==> src/rtl/lcd_pkg.sv <==
// Shared constants and state encodings for the calculator character-LCD driver.
// HD44780 command bytes, the ASCII characters used in fields, and FSM/sequencer states.
package lcd_pkg;

  localparam logic [7:0] LCD_FUNC_SET = 8'h38;
  localparam logic [7:0] LCD_DISP_ON  = 8'h0C;
  localparam logic [7:0] LCD_ENTRY    = 8'h06;
  localparam logic [7:0] LCD_CLEAR    = 8'h01;
  localparam logic [7:0] LCD_LINE1    = 8'h80;
  localparam logic [7:0] LCD_LINE2    = 8'hC0;

  localparam logic [7:0] ASCII_SPACE = 8'h20;
  localparam logic [7:0] ASCII_MINUS = 8'h2D;
  localparam logic [7:0] ASCII_ZERO  = 8'h30;
  localparam logic [7:0] ASCII_HASH  = 8'h23;

  typedef enum logic [3:0] {
    PWR_WAIT, INIT, IDLE, LATCH, CONVERT, ADDR, CHARS, NEXT, DONE
  } state_t;

  typedef enum logic [1:0] {
    WR_IDLE, WR_SU, WR_EH, WR_WAIT
  } wr_phase_t;

  // Decimal digits needed for the largest unsigned w-bit magnitude.
  function automatic int num_digits(input int w);
    logic [63:0] v;
    int d;
    v = (64'd1 << w) - 64'd1;
    d = 1;
    while (v >= 64'd10) begin
      v = v / 64'd10;
      d = d + 1;
    end
    return d;
  endfunction

endpackage

==> src/rtl/lcd_bin2dec.sv <==
// Sequential restoring divide-by-10: emits one decimal digit per DATA_W cycles, LSB digit first.
// Always runs NUM_DIGITS passes so conversion time does not depend on the value.
module lcd_bin2dec #(
  parameter int DATA_W     = 32,
  parameter int NUM_DIGITS = 10
) (
  input  logic              clk,
  input  logic              rst,
  input  logic              start,
  input  logic [DATA_W-1:0] mag,
  output logic [3:0]        digit,
  output logic              digit_vld,
  output logic              last
);

  localparam int BW = $clog2(DATA_W);
  localparam int DW = $clog2(NUM_DIGITS + 1);

  logic              run_q, run_d;
  logic [DATA_W-1:0] work_q, work_d;
  logic [3:0]        rem_q, rem_d;
  logic [BW-1:0]     bit_q, bit_d;
  logic [DW-1:0]     dig_q, dig_d;
  logic [3:0]        digit_q, digit_d;
  logic              vld_q, vld_d;
  logic              last_q, last_d;

  logic [4:0]        trial;
  logic              ge;
  logic [3:0]        rem_nx;
  logic [DATA_W-1:0] quo_nx;

  assign trial  = {rem_q, work_q[DATA_W-1]};
  assign ge     = (trial >= 5'd10);
  assign rem_nx = ge ? 4'(trial - 5'd10) : trial[3:0];
  assign quo_nx = {work_q[DATA_W-2:0], ge};

  always_comb begin
    run_d   = run_q;
    work_d  = work_q;
    rem_d   = rem_q;
    bit_d   = bit_q;
    dig_d   = dig_q;
    digit_d = digit_q;
    vld_d   = 1'b0;
    last_d  = last_q;
    if (start) begin
      run_d  = 1'b1;
      work_d = mag;
      rem_d  = '0;
      bit_d  = '0;
      dig_d  = '0;
    end else if (run_q) begin
      work_d = quo_nx;
      rem_d  = rem_nx;
      bit_d  = bit_q + 1'b1;
      // The quotient stays in work_q and becomes the next pass's dividend.
      if (bit_q == BW'(DATA_W - 1)) begin
        digit_d = rem_nx;
        vld_d   = 1'b1;
        last_d  = (quo_nx == '0);
        rem_d   = '0;
        bit_d   = '0;
        dig_d   = dig_q + 1'b1;
        if (dig_q == DW'(NUM_DIGITS - 1)) run_d = 1'b0;
      end
    end
  end

  always_ff @(posedge clk) begin
    if (rst) begin
      run_q   <= 1'b0;
      work_q  <= '0;
      rem_q   <= '0;
      bit_q   <= '0;
      dig_q   <= '0;
      digit_q <= '0;
      vld_q   <= 1'b0;
      last_q  <= 1'b0;
    end else begin
      run_q   <= run_d;
      work_q  <= work_d;
      rem_q   <= rem_d;
      bit_q   <= bit_d;
      dig_q   <= dig_d;
      digit_q <= digit_d;
      vld_q   <= vld_d;
      last_q  <= last_d;
    end
  end

  assign digit     = digit_q;
  assign digit_vld = vld_q;
  assign last      = last_q;

endmodule

==> src/rtl/lcd_num_display.sv <==
// HD44780 driver that shows one or two signed integers right-justified in fixed-width fields.
// Runs power-up init once, then redraws both lines on each accepted start request.
module lcd_num_display
  import lcd_pkg::*;
#(
  parameter int DATA_W    = 32,
  parameter int FIELD_W   = 11,
  parameter int NUM_LINES = 2,
  parameter int T_PWR     = 750000,
  parameter int T_SU      = 2,
  parameter int T_EH      = 12,
  parameter int T_CMD     = 2000,
  parameter int T_CLR     = 80000
) (
  input  logic              clk,
  input  logic              rst,
  input  logic              start,
  input  logic [DATA_W-1:0] value_a,
  input  logic [DATA_W-1:0] value_b,
  output logic              busy,
  output logic              done,
  output logic [7:0]        lcd_data,
  output logic              lcd_rs,
  output logic              lcd_rw,
  output logic              lcd_e
);

  localparam int NUM_DIGITS = num_digits(DATA_W);
  localparam int CW         = $clog2(FIELD_W);

  state_t            state_q, state_d;
  wr_phase_t         wr_ph_q, wr_ph_d;
  logic [31:0]       cnt_q, cnt_d;
  logic [1:0]        init_idx_q, init_idx_d;
  logic [CW-1:0]     chr_idx_q, chr_idx_d;
  logic              line_q, line_d;
  logic [DATA_W-1:0] val_a_q, val_a_d, val_b_q, val_b_d;
  logic              neg_q, neg_d;
  logic              seen_last_q, seen_last_d;
  logic [7:0]        ndig_q, ndig_d, dig_cnt_q, dig_cnt_d;
  logic [7:0]        buf_q [FIELD_W];
  logic [7:0]        buf_d [FIELD_W];
  logic [7:0]        data_q, data_d;
  logic              rs_q, rs_d, e_q, e_d;

  logic              conv_start, wr_fin;
  logic [DATA_W-1:0] sel_val, conv_mag;
  logic [3:0]        digit;
  logic              digit_vld, last;
  logic [31:0]       wait_last;
  logic [7:0]        init_cmd;

  assign sel_val   = (state_q == NEXT) ? val_b_q : val_a_q;
  assign conv_mag  = sel_val[DATA_W-1] ? (~sel_val + DATA_W'(1)) : sel_val;
  assign wait_last = (!rs_q && data_q == LCD_CLEAR) ? 32'(T_CLR - 1) : 32'(T_CMD - 1);

  lcd_bin2dec #(
    .DATA_W    (DATA_W),
    .NUM_DIGITS(NUM_DIGITS)
  ) u_bin2dec (
    .clk      (clk),
    .rst      (rst),
    .start    (conv_start),
    .mag      (conv_mag),
    .digit    (digit),
    .digit_vld(digit_vld),
    .last     (last)
  );

  always_comb begin
    case (init_idx_q)
      2'd0:    init_cmd = LCD_FUNC_SET;
      2'd1:    init_cmd = LCD_DISP_ON;
      2'd2:    init_cmd = LCD_ENTRY;
      default: init_cmd = LCD_CLEAR;
    endcase
  end

  always_comb begin
    state_d     = state_q;
    wr_ph_d     = wr_ph_q;
    cnt_d       = cnt_q;
    init_idx_d  = init_idx_q;
    chr_idx_d   = chr_idx_q;
    line_d      = line_q;
    val_a_d     = val_a_q;
    val_b_d     = val_b_q;
    neg_d       = neg_q;
    seen_last_d = seen_last_q;
    ndig_d      = ndig_q;
    dig_cnt_d   = dig_cnt_q;
    buf_d       = buf_q;
    data_d      = data_q;
    rs_d        = rs_q;
    e_d         = e_q;
    conv_start  = 1'b0;
    wr_fin      = 1'b0;

    // Write cycle: data settles, enable pulses, then the LCD gets its execution time.
    case (wr_ph_q)
      WR_SU: begin
        cnt_d = cnt_q + 32'd1;
        if (cnt_q == 32'(T_SU - 1)) begin
          wr_ph_d = WR_EH;
          cnt_d   = '0;
          e_d     = 1'b1;
        end
      end
      WR_EH: begin
        cnt_d = cnt_q + 32'd1;
        if (cnt_q == 32'(T_EH - 1)) begin
          wr_ph_d = WR_WAIT;
          cnt_d   = '0;
          e_d     = 1'b0;
        end
      end
      WR_WAIT: begin
        cnt_d = cnt_q + 32'd1;
        if (cnt_q == wait_last) begin
          wr_ph_d = WR_IDLE;
          cnt_d   = '0;
          wr_fin  = 1'b1;
        end
      end
      default: ;
    endcase

    case (state_q)
      PWR_WAIT: begin
        cnt_d = cnt_q + 32'd1;
        if (cnt_q == 32'(T_PWR - 1)) begin
          cnt_d      = '0;
          init_idx_d = '0;
          state_d    = INIT;
        end
      end
      INIT: begin
        if (wr_ph_q == WR_IDLE) begin
          data_d  = init_cmd;
          rs_d    = 1'b0;
          wr_ph_d = WR_SU;
          cnt_d   = '0;
        end else if (wr_fin) begin
          init_idx_d = init_idx_q + 2'd1;
          if (init_idx_q == 2'd3) state_d = IDLE;
        end
      end
      IDLE, DONE: begin
        state_d = IDLE;
        if (start) begin
          val_a_d = value_a;
          val_b_d = value_b;
          line_d  = 1'b0;
          state_d = LATCH;
        end
      end
      LATCH, NEXT: begin
        conv_start  = 1'b1;
        line_d      = (state_q == NEXT);
        neg_d       = sel_val[DATA_W-1];
        seen_last_d = 1'b0;
        ndig_d      = '0;
        dig_cnt_d   = '0;
        for (int i = 0; i < FIELD_W; i++) buf_d[i] = ASCII_SPACE;
        state_d = CONVERT;
      end
      CONVERT: begin
        // Digits after the first 'last' are leading zeros and are dropped.
        if (digit_vld) begin
          dig_cnt_d = dig_cnt_q + 8'd1;
          if (!seen_last_q) begin
            if (int'(dig_cnt_q) < FIELD_W)
              buf_d[CW'(FIELD_W - 1 - int'(dig_cnt_q))] = ASCII_ZERO + {4'd0, digit};
            if (last) begin
              seen_last_d = 1'b1;
              ndig_d      = dig_cnt_q + 8'd1;
            end
          end
          if (dig_cnt_q == 8'(NUM_DIGITS - 1)) state_d = ADDR;
        end
      end
      ADDR: begin
        if (wr_ph_q == WR_IDLE) begin
          data_d  = line_q ? LCD_LINE2 : LCD_LINE1;
          rs_d    = 1'b0;
          wr_ph_d = WR_SU;
          cnt_d   = '0;
          if (int'(ndig_q) + int'(neg_q) > FIELD_W) begin
            for (int i = 0; i < FIELD_W; i++) buf_d[i] = ASCII_HASH;
          end else if (neg_q) begin
            buf_d[CW'(FIELD_W - 1 - int'(ndig_q))] = ASCII_MINUS;
          end
        end else if (wr_fin) begin
          chr_idx_d = '0;
          state_d   = CHARS;
        end
      end
      CHARS: begin
        if (wr_ph_q == WR_IDLE) begin
          data_d  = buf_q[chr_idx_q];
          rs_d    = 1'b1;
          wr_ph_d = WR_SU;
          cnt_d   = '0;
        end else if (wr_fin) begin
          chr_idx_d = chr_idx_q + 1'b1;
          if (chr_idx_q == CW'(FIELD_W - 1))
            state_d = (NUM_LINES == 2 && !line_q) ? NEXT : DONE;
        end
      end
      default: state_d = PWR_WAIT;
    endcase
  end

  always_ff @(posedge clk) begin
    if (rst) begin
      state_q     <= PWR_WAIT;
      wr_ph_q     <= WR_IDLE;
      cnt_q       <= '0;
      init_idx_q  <= '0;
      chr_idx_q   <= '0;
      line_q      <= 1'b0;
      val_a_q     <= '0;
      val_b_q     <= '0;
      neg_q       <= 1'b0;
      seen_last_q <= 1'b0;
      ndig_q      <= '0;
      dig_cnt_q   <= '0;
      for (int i = 0; i < FIELD_W; i++) buf_q[i] <= ASCII_SPACE;
      data_q      <= '0;
      rs_q        <= 1'b0;
      e_q         <= 1'b0;
    end else begin
      state_q     <= state_d;
      wr_ph_q     <= wr_ph_d;
      cnt_q       <= cnt_d;
      init_idx_q  <= init_idx_d;
      chr_idx_q   <= chr_idx_d;
      line_q      <= line_d;
      val_a_q     <= val_a_d;
      val_b_q     <= val_b_d;
      neg_q       <= neg_d;
      seen_last_q <= seen_last_d;
      ndig_q      <= ndig_d;
      dig_cnt_q   <= dig_cnt_d;
      buf_q       <= buf_d;
      data_q      <= data_d;
      rs_q        <= rs_d;
      e_q         <= e_d;
    end
  end

  assign busy     = (state_q != IDLE) && (state_q != DONE);
  assign done     = (state_q == DONE);
  assign lcd_data = data_q;
  assign lcd_rs   = rs_q;
  assign lcd_rw   = 1'b0;
  assign lcd_e    = e_q;

endmodule

==> config.mk <==
export PLATFORM = ihp-sg13g2
export DESIGN_NAME = lcd_num_display
export DESIGN_NICKNAME = d
export VERILOG_FILES = /design/src/rtl/lcd_pkg.sv /design/src/rtl/lcd_bin2dec.sv /design/src/rtl/lcd_num_display.sv
export SDC_FILE = /design/constraint.sdc
export NUM_CORES = 1
export LEC_CHECK = 0
export BUFFER_PORTS_ARGS = -buffer_cell sg13g2_buf_4
export CAP_MARGIN = 20
export CORE_UTILIZATION = 30
export CTS_CLUSTER_DIAMETER = 200
export CTS_CLUSTER_SIZE = 6
export DETAILED_ROUTE_END_ITERATION = 16
export PLACE_DENSITY_LB_ADDON = 0.08
export SLEW_MARGIN = 20
export SYNTH_ARGS = -nofsm -noshare
export SYNTH_HDL_FRONTEND = slang
export SYNTH_HIERARCHICAL = 1
export SYNTH_SLANG_ARGS = --single-unit
==> constraint.sdc <==
create_clock -name clk -period 2.4 [get_ports clk]
set_input_delay 0.24 -clock clk [delete_from_list [all_inputs] [get_ports clk]]
set_output_delay 0.24 -clock clk [all_outputs]
set_load 0.01 [all_outputs]
# ---- Word-level counts from Yosys, hierarchy flattened
# Cells that the tools add are included.
dict set report word_totals {
  output_inout_bits 13
  regBits 277
  wordCells 238
}
dict set report classes {
  n_reduce_logical 37
  n_bitwise 9
  muxes 91
  eq_ne 47
  n_lt_le_gt_ge 8
  addsub 12
}
# cell count
set op_table {}
lappend op_table {{2-to-1 mux 88 bit} 6}
lappend op_table {{2-to-1 mux 32 bit} 9}
lappend op_table {{case mux 88 bit (3 select lines)} 1}
lappend op_table {{case mux 32 bit (3 select lines)} 1}
lappend op_table {{bitwise mux 88 bit} 1}
lappend op_table {{2-to-1 mux 8 bit} 11}
lappend op_table {{2-to-1 mux 4 bit} 18}
lappend op_table {{adder 32 x 1 -> 32 bit, second input constant} 2}
lappend op_table {{demux 8 bit (select 4 bit)} 2}
lappend op_table {{case mux 32 bit (2 select lines)} 1}
lappend op_table {{AND 44 bit} 1}
lappend op_table {{NOT 44 bit} 1}
lappend op_table {{OR 44 bit} 1}
lappend op_table {{!= test 2 bit, second input constant} 18}
lappend op_table {{binary-select mux 8 bit (select 4 bit)} 1}
lappend op_table {{== test 32 x 1 -> 1 bit, second input constant} 1}
lappend op_table {{== test 32 x 17 -> 1 bit} 1}
lappend op_table {{== test 32 x 20 -> 1 bit, second input constant} 1}
lappend op_table {{== test 32 x 4 -> 1 bit, second input constant} 1}
lappend op_table {{zero test 32 bit} 1}
lappend op_table {{NOT 32 bit} 1}
lappend op_table {{case mux 8 bit (2 select lines)} 2}
lappend op_table {{case mux 4 bit (7 select lines)} 1}
lappend op_table {{case mux 8 bit (3 select lines)} 1}
lappend op_table {{other kinds (54)} 120}

# ---- Logic depth before layout (Yosys ltp)
# Gate-level depths: netlist of run 1.
dict set report logic_depth {
  ltp_word 12
  depth_mapped 14
}

# ---- Modules after synthesis
# Netlist of run 1, hierarchy kept.
# mod area_each_um2 cells_each n_inst
set by_module_without_submodules {}
lappend by_module_without_submodules {lcd_num_display 24195.9 1566 1}
lappend by_module_without_submodules {lcd_bin2dec 4975.1 289 1}

# ---- Worst setup path after synthesis of run 1
# Ideal clock, no wire load.
dict set report synth_path {
  path_kind {flip-flop to flip-flop}
  from {reg state_q[3]}
  to {reg u_bin2dec.work_q[27]}
  arrival_ns 1.538
  t_required_ns 2.273
  synth_period_minus_slack_ns 1.665
  slack_ns 0.735
  stages_incl_launch_ff 15
  setup_ns 0.127
  path_cell_list {dfrbpq_1 -> buf_2 -> nand2b_1 -> buf_2 -> nor2_1 -> buf_2 -> o21ai_1 -> nand3_1 -> buf_1 -> or4_1 -> buf_1 -> o21ai_1 -> xnor2_1 -> nand2_1 -> a21oi_1}
}
dict set report synth_via {
  elab_chain_cells 6
  word_cells_on_any_way 10
  cone_classes {add/sub: 1; eq/ne: 2; mux: 4; bitwise: 1; reduce/logical: 2}
}
# element line_no
set synth_lines {}
lappend synth_lines {{start: declaration} lcd_num_display.sv:31} ;# state_t state_q, state_d;
lappend synth_lines {{start signal: assignment} lcd_num_display.sv:233} ;# state_q <= state_d;
lappend synth_lines {{== test 4 x 3 -> 1 bit *} lcd_num_display.sv:53} ;# assign sel_val = (state_q == NEXT) ? val_b_q : val_a_q;
lappend synth_lines {{2-to-1 mux 32 bit *} lcd_num_display.sv:53}
lappend synth_lines {{NOT 32 bit} lcd_num_display.sv:54} ;# assign conv_mag = sel_val[DATA_W-1] ? (~sel_val + DATA_W'(1)) : sel_val;
lappend synth_lines {{adder 32 x 1 -> 32 bit} lcd_num_display.sv:54}
lappend synth_lines {{2-to-1 mux 32 bit *} lcd_num_display.sv:54}
lappend synth_lines {{net conv_mag[27]} lcd_num_display.sv:47} ;# logic [DATA_W-1:0] sel_val, conv_mag;
lappend synth_lines {{2-to-1 mux 32 bit *} lcd_bin2dec.sv:47} ;# if (start) begin
lappend synth_lines {{end signal: assignment} lcd_bin2dec.sv:82} ;# work_q <= work_d;
lappend synth_lines {{end: declaration} lcd_bin2dec.sv:20} ;# logic [DATA_W-1:0] work_q, work_d;
# The timed path passes the listed nets; every way through them passes the cells marked *.
# A chain may end at the register's enable or synchronous reset.

# ---- Worst setup path in the final report of run 1
dict set report layout_path {
  from {reg state_q[2]}
  to {reg u_bin2dec.work_q[8]}
}
# The elaborated chain is that of the path after synthesis.

==> results.sh, run 1 <==
export IMPL_whs_ns=0.129
export IMPL_clock_sink_count=277
export IMPL_hold_viol_final=0
export IMPL_vias=13541
export IMPL_postSynthAreaPerCell_um2=15.7
export IMPL_die_w_um=347
export IMPL_cts_clk_slew_worst_paths_ns=0.02
export IMPL_required_ns=2.55
export IMPL_numPortBuffers=78
export IMPL_synthCells=1855
export IMPL_fp_dieH_um=347
export IMPL_yosys_area_share_simple_pct=23.9
export IMPL_setup_viol=0
export IMPL_root_buffer="buf_16"
export IMPL_drv_fanout=0
export IMPL_drive_above_1_share_pct=7.26
export IMPL_critPathCaptureType="flop"
export IMPL_htree_levels=3
export IMPL_grt_pass1_vias=14218
export IMPL_rows=82
export IMPL_tritoncts="done"
export IMPL_wl_metal2_um=36200
export IMPL_firstDrtPassIters=5
export IMPL_ys_seq_elements=277
export IMPL_ant_nets=0
export IMPL_wl_metal4_um=1080
export IMPL_drt_iter0_markers=603
export IMPL_final_cell_area_um2=34700
export IMPL_cap_violations=0
export IMPL_routedWlPerCell_um=29.2
export IMPL_slew_viol_final=0
export IMPL_n_antenna_cell=0
export IMPL_synth_distinct_cells=43
export IMPL_core_area_um2=96600
export IMPL_totalNegativeSetupSlack_ns=0
export IMPL_gr_total_overflow=0
export IMPL_pre_cts_slack_ns=0.175
export IMPL_critPathKind="reg -> reg"
export IMPL_p_per_area_nw_per_um2=331
export IMPL_grt_setup_unrepaired="no"
export IMPL_tightestPinTransition_ns=0.509
export IMPL_avgViaCountPerCell=5.96
export IMPL_slew_headroom_pct=79.7
export IMPL_irDropWorstVdd_mv=5.27
export IMPL_fmax_ghz=0.489
export IMPL_gp_congestion=0.502
export IMPL_grt_use_total_pct=7.18
export IMPL_cts_setup_buffers=0
export IMPL_crit_arrival_ns=2.19
export IMPL_grt_max_degree=9
export IMPL_synth_cell_area_um2=29200
export IMPL_cp_start_kind="flop"
export IMPL_timing_final_ws_setup_ns=0.357
export IMPL_post_route_period_util_pct=85.1
export IMPL_holdBufCountCts=0
export IMPL_clkLatencyLatePin_ns=0.28
export IMPL_cts_made_buffers=56
export IMPL_p_leak_nw=4010
export IMPL_metal3_length_um=29100
export IMPL_synth_comb_area_leader="simple AND/OR/NAND/NOR gates"
export IMPL_initial_utilization_pct=30.2
export IMPL_fin_skew_ns=0.00905
export IMPL_routed_wl_um=66300
export IMPL_min_path_type="in -> reg"
export IMPL_mostFrequentLayoutCell="nand2_1"
export IMPL_layout_cells_non_filler=2273
export IMPL_final_cell_mix="nand2_1 (286), dfrbpq_1 (277), tiehi (277)"
export IMPL_n_tap_cell=0
export IMPL_outcome="completed"
export IMPL_yosysWarnings=4
export IMPL_io_pins=80
export IMPL_grt_pass1_wl_um=102000
export IMPL_dp_cells=2214
export IMPL_synth_compound_area_share_pct=13.4
export IMPL_antenna_found_initial=0
export IMPL_yosysSeqAreaShare_pct=46.5
export IMPL_dieArea_um2=120000
export IMPL_syn_to_final_growth_pct=18.8
export IMPL_fin_crit_ns=2.04
export IMPL_synthMuxAreaShare_pct=7.07
export IMPL_drc=0
export IMPL_crit_fanout=8
export IMPL_clock_path_buffers=3
export IMPL_nNetsFinal=2339
export IMPL_synth_xor_area_share_pct=2.99
export IMPL_r2r_slack_ns=0.36
export IMPL_ctsResizeCount=0
export IMPL_hpwlAfterDp_um=52800
export IMPL_place_area_um2=32100
==> per-layer routing <==
layer,track usage (%),part of all wire (%),vias to the layer above
Metal1,-,-,7200
Metal2,17.7,55,6158
Metal3,11.6,44,183
Metal4,0,1.6,0
Metal5,0,0,-
==> path summary, 6_finish.rpt <==
kind | start | to | cells after the start
setup / recovery | state_q[2] | u_bin2dec/work_q[8] | 9
hold reg to reg | buf_q[11] | buf_q[11] | 1
setup reg to reg | state_q[2] | u_bin2dec/work_q[8] | 9
hold / removal | value_b[20] | val_b_q[20] | 3
==> kinds of logic after synthesis <==
logic type,Yosys count
xor gates and xnor gates,60
DFF,277
and+or+nand+nor,806
other,3
AOI/OAI and AO/OA,413
buffers and inverters,200
muxes,96
==> area by class of cell <==
cell class	instances	area (µm²)
clock buffer	57	2590
tie	278	2020
clock inverter	2	16.3
timing repair buffer	249	2440
inverter	35	203
fill	6297	61900
multi-input combinational	1375	13800
sequential	277	13600
==> metrics by stage <==
stage	total power (W)	util, %
finish	0.0115	35.9
global route	0.0118	35.9
CTS	0.0116	35.9
detailed placement	0.00647	33.2
global placement	0.00647	33.2
floorplan	0.00639	-
==> Yosys cell counts, drive strengths merged <==
master,number,area share (%)
nand2,287,7.2
dfrbpq,277,47
a21oi,256,8.0
buf,164,5.2
nor2,141,3.5
o21ai,104,3.2
mux2,80,5.0
and2,69,2.1
nor3,57,1.8
nand3,53,1.6
nor2b,36,1.1
nor4,36,1.5
inv,35,0.70
xnor2,34,1.7
nand2b,30,0.93
nand4,28,1.0
a22oi,26,0.97
xor2,26,1.3
or4,17,0.85
a21o,16,0.70
mux4,16,2.1
or3,15,0.66
or2,13,0.41
a221oi,11,0.55
nand3b,11,0.48
and4,9,0.45
and3,4,0.17
tiehi,2,0.050
dlygate4sd1,1,0.050
tielo,1,0.025
==> flip-flops by register name, indices dropped and copies added, names as in the netlist, 5 cells and up <==
name and count:
u_bin2dec/work_q 32, lcd_data 8, cnt_q 32, buf_q 88
val_a_q 32, ndig_q 8, dig_cnt_q 8, u_bin2dec/bit_q 5
val_b_q 32
==> power breakdown <==
| group | switching [W] | internal (W) |
|---|---|---|
| Sequential | 0.00000419 | 0.00624 |
| Combinational | 0.000122 | 0.0000672 |
| Clock | 0.00160 | 0.00345 |
| Total | 0.00173 | 0.00975 |
==> critical path: stages (launching register included) <==
cell and delay [ns]:
dfrbpq_1 0.25, nor2b_1 0.25, nand2_1 0.32, buf_1 0.16, a21oi_1 0.39, buf_1 0.21
nor2_1 0.07, xor2_1 0.12, nand2_1 0.08, a21oi_1 0.07
Power figures use the tool's default switching activity.
==> inputs of run 2 (changes only) <==
==> constraint.sdc (replaced) <==
create_clock -name clk -period 2.4 [get_ports clk]
set_input_delay 0.36 -clock clk [delete_from_list [all_inputs] [get_ports clk]]
set_output_delay 0.36 -clock clk [all_outputs]
set_load 0.01 [all_outputs]
==> run 2 against run 1 <==
Effect of this change:
- non-clock buffer count up 5
- register-to-register slack worse by 0.02 ns
- hold slack improved by 0.12 ns
- die area unchanged
- sequential cell count unchanged
- via count decreased by 0.73%
- count of clock-buffer cells in the layout stayed put
- critical endpoint unchanged
==> results.sh, run 2 (same netlist as run 1, synthesis figures left out) <==
export IMPL_die_w_um=347
export IMPL_fp_dieH_um=347
export IMPL_place_area_um2=32100
export IMPL_drt_iter0_markers=706
export IMPL_grt_max_degree=9
export IMPL_htree_levels=3
export IMPL_slowest_delay_ns=0.36
export IMPL_syn_to_final_growth_pct=19.1
export IMPL_n_tap_cell=0
export IMPL_root_buffer="buf_16"
export IMPL_setup_viol=0
export IMPL_worstRegToRegCells=9
export IMPL_r2r_slack_ns=0.34
export IMPL_hpwlAfterDp_um=53000
export IMPL_avgViaCountPerCell=5.90
export IMPL_crit_slowest_cell="a21oi_1"
export IMPL_routedWlPerCell_um=29.2
export IMPL_grt_pass1_vias=14273
export IMPL_outcome="completed"
export IMPL_hold_path_depth=3
export IMPL_crit_arrival_ns=2.22
export IMPL_fin_skew_ns=0.00876
export IMPL_timing_final_ws_setup_ns=0.335
export IMPL_wl_metal4_um=1160
export IMPL_critPathKind="reg -> reg"
export IMPL_core_area_um2=96600
export IMPL_gr_total_overflow=0
export IMPL_hp_start="value_a[25]"
export IMPL_final_cell_mix="nand2_1 (286), dfrbpq_1 (277), tiehi (277)"
export IMPL_cts_clk_slew_worst_paths_ns=0.02
export IMPL_worstPathCellList="nor2b_1 -> nand2_1 -> buf_1 -> a21oi_1 -> buf_1 -> nor2_1 -> xor2_1 -> nand2_1 -> a21oi_1"
export IMPL_n_antenna_cell=0
export IMPL_irDropWorstVdd_mv=5.04
export IMPL_cts_made_buffers=56
export IMPL_p_per_area_nw_per_um2=331
export IMPL_gp_congestion=0.499
export IMPL_drive_above_1_share_pct=7.68
export IMPL_totalNegativeSetupSlack_ns=0
export IMPL_r2r_start="state_q[2]"
export IMPL_routed_wl_um=66500
export IMPL_cap_violations=0
export IMPL_clkLatencyLatePin_ns=0.29
export IMPL_slew_viol_final=0
export IMPL_clock_path_buffers=3
export IMPL_initial_utilization_pct=30.2
export IMPL_io_pins=80
export IMPL_fill_cells=6283
export IMPL_antenna_found_initial=0
export IMPL_crit_fanout=8
export IMPL_holdBufCountCts=0
export IMPL_numPortBuffers=78
export IMPL_firstDrtPassIters=4
export IMPL_wl_metal2_um=36700
export IMPL_vias=13442
export IMPL_cp_start_kind="flop"
export IMPL_clock_sink_count=277
export IMPL_largest_register="buf_q"
export IMPL_holdPathEnd="val_a_q[25]"
export IMPL_timing_rr_end="u_bin2dec/work_q[8]"
export IMPL_tritoncts="done"
export IMPL_grt_setup_unrepaired="no"
export IMPL_tightestPinTransition_ns=0.532
export IMPL_dieArea_um2=120000
export IMPL_post_route_period_util_pct=86.0
export IMPL_mostFrequentLayoutCell="nand2_1"
export IMPL_grt_use_total_pct=7.18
export IMPL_hold_viol_final=0
export IMPL_fmax_ghz=0.484
export IMPL_drc=0
export IMPL_slew_headroom_pct=78.8
export IMPL_fin_crit_ns=2.06
export IMPL_p_leak_nw=4010
export IMPL_grt_pass1_wl_um=101000
export IMPL_rows=82
export IMPL_ant_nets=0
export IMPL_metal3_length_um=28700
export IMPL_required_ns=2.55
export IMPL_min_path_type="in -> reg"
export IMPL_final_cell_area_um2=34700
export IMPL_highest_layer="Metal4"
export IMPL_critPathCaptureType="flop"
export IMPL_pre_cts_slack_ns=0.193
export IMPL_nNetsFinal=2344
export IMPL_drv_fanout=0
export IMPL_largest_register_ffs=88
## run 2: repair_timing
item                                    4_1_cts  5_1_grt
setup buffers                                 0        0
gates resized for setup                       0        1
endpoints found under the setup margin        0        2
## run 2: through the flow
stage | utilization, % | hold slack, ns | std cells | power [W]
2_1_floorplan | - | 0.254 | 2130 | 0.00639
3_3_place_gp | 33.3 | 0.264 | 2219 | 0.00647
3_5_place_dp | 33.3 | 0.267 | 2219 | 0.00647
4_1_cts | 36.0 | 0.191 | 2278 | 0.0116
5_1_grt | 36.0 | 0.193 | 2278 | 0.0118
6_report | 36.0 | 0.249 | 2278 | 0.0115
## run 2: worst max-delay path by stage
stage                    start                   end  slack, ns  depth (start not counted)
finish              state_q[2]   u_bin2dec/work_q[8]       0.34                          9
global route        state_q[2]   u_bin2dec/work_q[7]       0.03                         10
CTS                 state_q[2]  u_bin2dec/work_q[28]       0.18                          9
detailed placement  state_q[2]  u_bin2dec/work_q[28]       0.19                          9
global placement    state_q[2]  u_bin2dec/work_q[27]       0.26                          9
floorplan           state_q[3]  u_bin2dec/work_q[27]       0.74                         14
## run 2: critical path: cells and delay by family, from the launching register on
family / cells / cell delay [ns]
and+or+nand+nor: 4 / 0.80
AOI/OAI and AO/OA: 2 / 0.43
DFF: 1 / 0.24
buffers and inverters: 2 / 0.36
xor gates and xnor gates: 1 / 0.12
## run 2: cell type report
cell class                 count  area, µm²  share of cell area, %
clock buffer                  57       2590                   7.44
inverter                      35        203                  0.585
multi-input combinational   1375      13800                   39.8
clock inverter                 2       16.3                 0.0470
sequential                   277      13600                   39.1
tie                          278       2020                   5.81
timing repair buffer         254       2510                   7.22
## run 2: power breakdown
part           switching [W]  internal [W]
registers         0.00000417       0.00624
clock network        0.00160       0.00345
logic               0.000120     0.0000688
## run 2: routing by layer
metal,vias up,global-route usage [%]
Metal1,7202,-
Metal5,-,0
Metal2,6068,17.9
Metal3,172,11.3
Metal4,0,0.130
==> inputs of run 3 (changes only) <==
RECOVER_POWER = 100   (was unset)
==> run 3 against run 2 <==
Effect of this change:
- via count up 0.43%
- non-clock buffer count is the same
- critical path depth shrank 1
- clock power hardly changed
- die area unchanged
- combinational power about the same
- wire length is essentially flat
- utilization shrank 0.15 points
- sequential cell count is the same
- fmax down 2.2%
==> results.sh, run 3 (same netlist as run 1, synthesis figures left out) <==
export IMPL_antenna_found_initial=0
export IMPL_wl_metal2_um=36500
export IMPL_total_power_w=0.0115
export IMPL_multi_input_area_um2=13800
export IMPL_avgViaCountPerCell=5.93
export IMPL_vias=13500
export IMPL_critPathCaptureType="flop"
export IMPL_htree_levels=3
export IMPL_hp_start="value_a[25]"
export IMPL_slew_viol_final=0
export IMPL_fill_cells=6296
export IMPL_nNetsFinal=2344
export IMPL_cts_setup_buffers=0
export IMPL_hpwlAfterDp_um=53000
export IMPL_die_w_um=347
export IMPL_p_leak_nw=4010
export IMPL_routed_wl_um=66500
export IMPL_cts_clk_slew_worst_paths_ns=0.02
export IMPL_setup_viol=0
export IMPL_worstRegToRegCells=8
export IMPL_crit_fanout=8
export IMPL_outcome="completed"
export IMPL_irDropWorstVdd_mv=5.09
export IMPL_grt_setup_unrepaired="no"
export IMPL_wl_metal4_um=1320
export IMPL_cp_start_kind="flop"
export IMPL_firstDrtPassIters=4
export IMPL_crit_arrival_ns=2.27
export IMPL_io_pins=80
export IMPL_holdBufCountCts=0
export IMPL_mostFrequentLayoutCell="nand2_1"
export IMPL_timing_final_ws_setup_ns=0.290
export IMPL_largest_register="buf_q"
export IMPL_numPortBuffers=78
export IMPL_ant_nets=0
export IMPL_regArea_um2=13600
export IMPL_core_area_um2=96600
export IMPL_path_buf_inv=1
export IMPL_grt_pass1_wl_um=101000
export IMPL_n_tap_cell=0
export IMPL_clock_sink_count=277
export IMPL_slowest_delay_ns=0.32
export IMPL_slew_headroom_pct=78.7
export IMPL_root_buffer="buf_16"
export IMPL_timing_rr_end="cnt_q[29]"
export IMPL_routedWlPerCell_um=29.2
export IMPL_whs_ns=0.249
export IMPL_drv_fanout=0
export IMPL_fp_dieH_um=347
export IMPL_fin_skew_ns=0.00867
export IMPL_worstPathCellList="buf_1 -> or4_1 -> a21oi_1 -> nand4_1 -> nor3_1 -> nand4_1 -> or4_1 -> o21ai_1"
export IMPL_initial_utilization_pct=30.2
export IMPL_pre_cts_slack_ns=0.193
export IMPL_hold_viol_final=0
export IMPL_drc=0
export IMPL_p_per_area_nw_per_um2=332
export IMPL_ctsResizeCount=0
export IMPL_cap_violations=0
export IMPL_drive_above_1_share_pct=6.45
export IMPL_cp_depth=8
export IMPL_cts_made_buffers=56
export IMPL_tightestPinTransition_ns=0.534
export IMPL_rows=82
export IMPL_post_route_period_util_pct=87.9
export IMPL_largest_register_ffs=88
export IMPL_final_util_pct=35.8
export IMPL_r2r_start="state_q[2]"
export IMPL_final_cell_mix="nand2_1 (286), dfrbpq_1 (277), tiehi (277)"
export IMPL_clkLatencyLatePin_ns=0.29
export IMPL_n_antenna_cell=0
export IMPL_metal3_length_um=28700
export IMPL_required_ns=2.56
export IMPL_fin_crit_ns=2.11
export IMPL_crit_slowest_cell="nor3_1"
export IMPL_totalNegativeSetupSlack_ns=0
export IMPL_fmax_ghz=0.474
export IMPL_critPathKind="reg -> reg"
export IMPL_r2r_slack_ns=0.29
export IMPL_clock_path_buffers=3
export IMPL_dieArea_um2=120000
export IMPL_tritoncts="done"
export IMPL_grt_pass1_vias=14273
export IMPL_critPathTopFamily="simple AND/OR/NAND/NOR gates"
export IMPL_drt_iter0_markers=650
export IMPL_grt_use_total_pct=7.18
export IMPL_syn_to_final_growth_pct=18.6
export IMPL_cp_endpoint="cnt_q[29]"
export IMPL_min_path_type="in -> reg"
export IMPL_gr_total_overflow=0
export IMPL_grt_max_degree=9
export IMPL_cp_startpoint="state_q[2]"
export IMPL_gp_congestion=0.499
run 3: worst min-delay path by stage:
stage | endpoint | slack [ns] | cells after the start
global placement | buf_q[18] | 0.26 | 1
floorplan | buf_q[46] | 0.25 | 1
global route | val_a_q[31] | 0.19 | 3
CTS | val_a_q[22] | 0.19 | 3
finish | val_a_q[25] | 0.25 | 3
detailed placement | buf_q[46] | 0.27 | 1
run 3: where the power goes:
| part | internal [W] | total (W) | switching, W |
|---|---|---|---|
| Clock | 0.00345 | 0.00506 | 0.00161 |
| Sequential | 0.00624 | 0.00624 | 0.00000412 |
| Combinational | 0.0000673 | 0.000188 | 0.000120 |
run 3: area by class of cell:
class | instances | share of cell area (%)
Inverter | 35 | 0.551
Tie cell | 278 | 5.83
Clock buffer | 57 | 7.47
Timing Repair Buffer | 254 | 7.03
Clock inverter | 2 | 0.0472
Multi-Input combinational cell | 1375 | 39.8
Sequential cell | 277 | 39.2
run 3: layer usage:
layer	vias up	share of wire [%]	GRT usage, %
Metal2	6108	55	17.9
Metal5	-	0.0030	0
Metal3	187	43	11.3
Metal1	7203	-	-
Metal4	2	2.0	0.130
run 3: tightest hold or removal path: cells and delay by family:
kind	cells	cell delay, ns
compound gates	1	0.05
simple gates	1	0.03
buf+inv	1	0.05
run 3: per-stage QoR:
| stage | instances | instance area, µm² |
|---|---|---|
| global placement | 2219 | 32100 |
| finish | 2278 | 34600 |
| floorplan | 2130 | 31200 |
| CTS | 2278 | 34700 |
| global route | 2278 | 34600 |
| detailed placement | 2219 | 32100 |
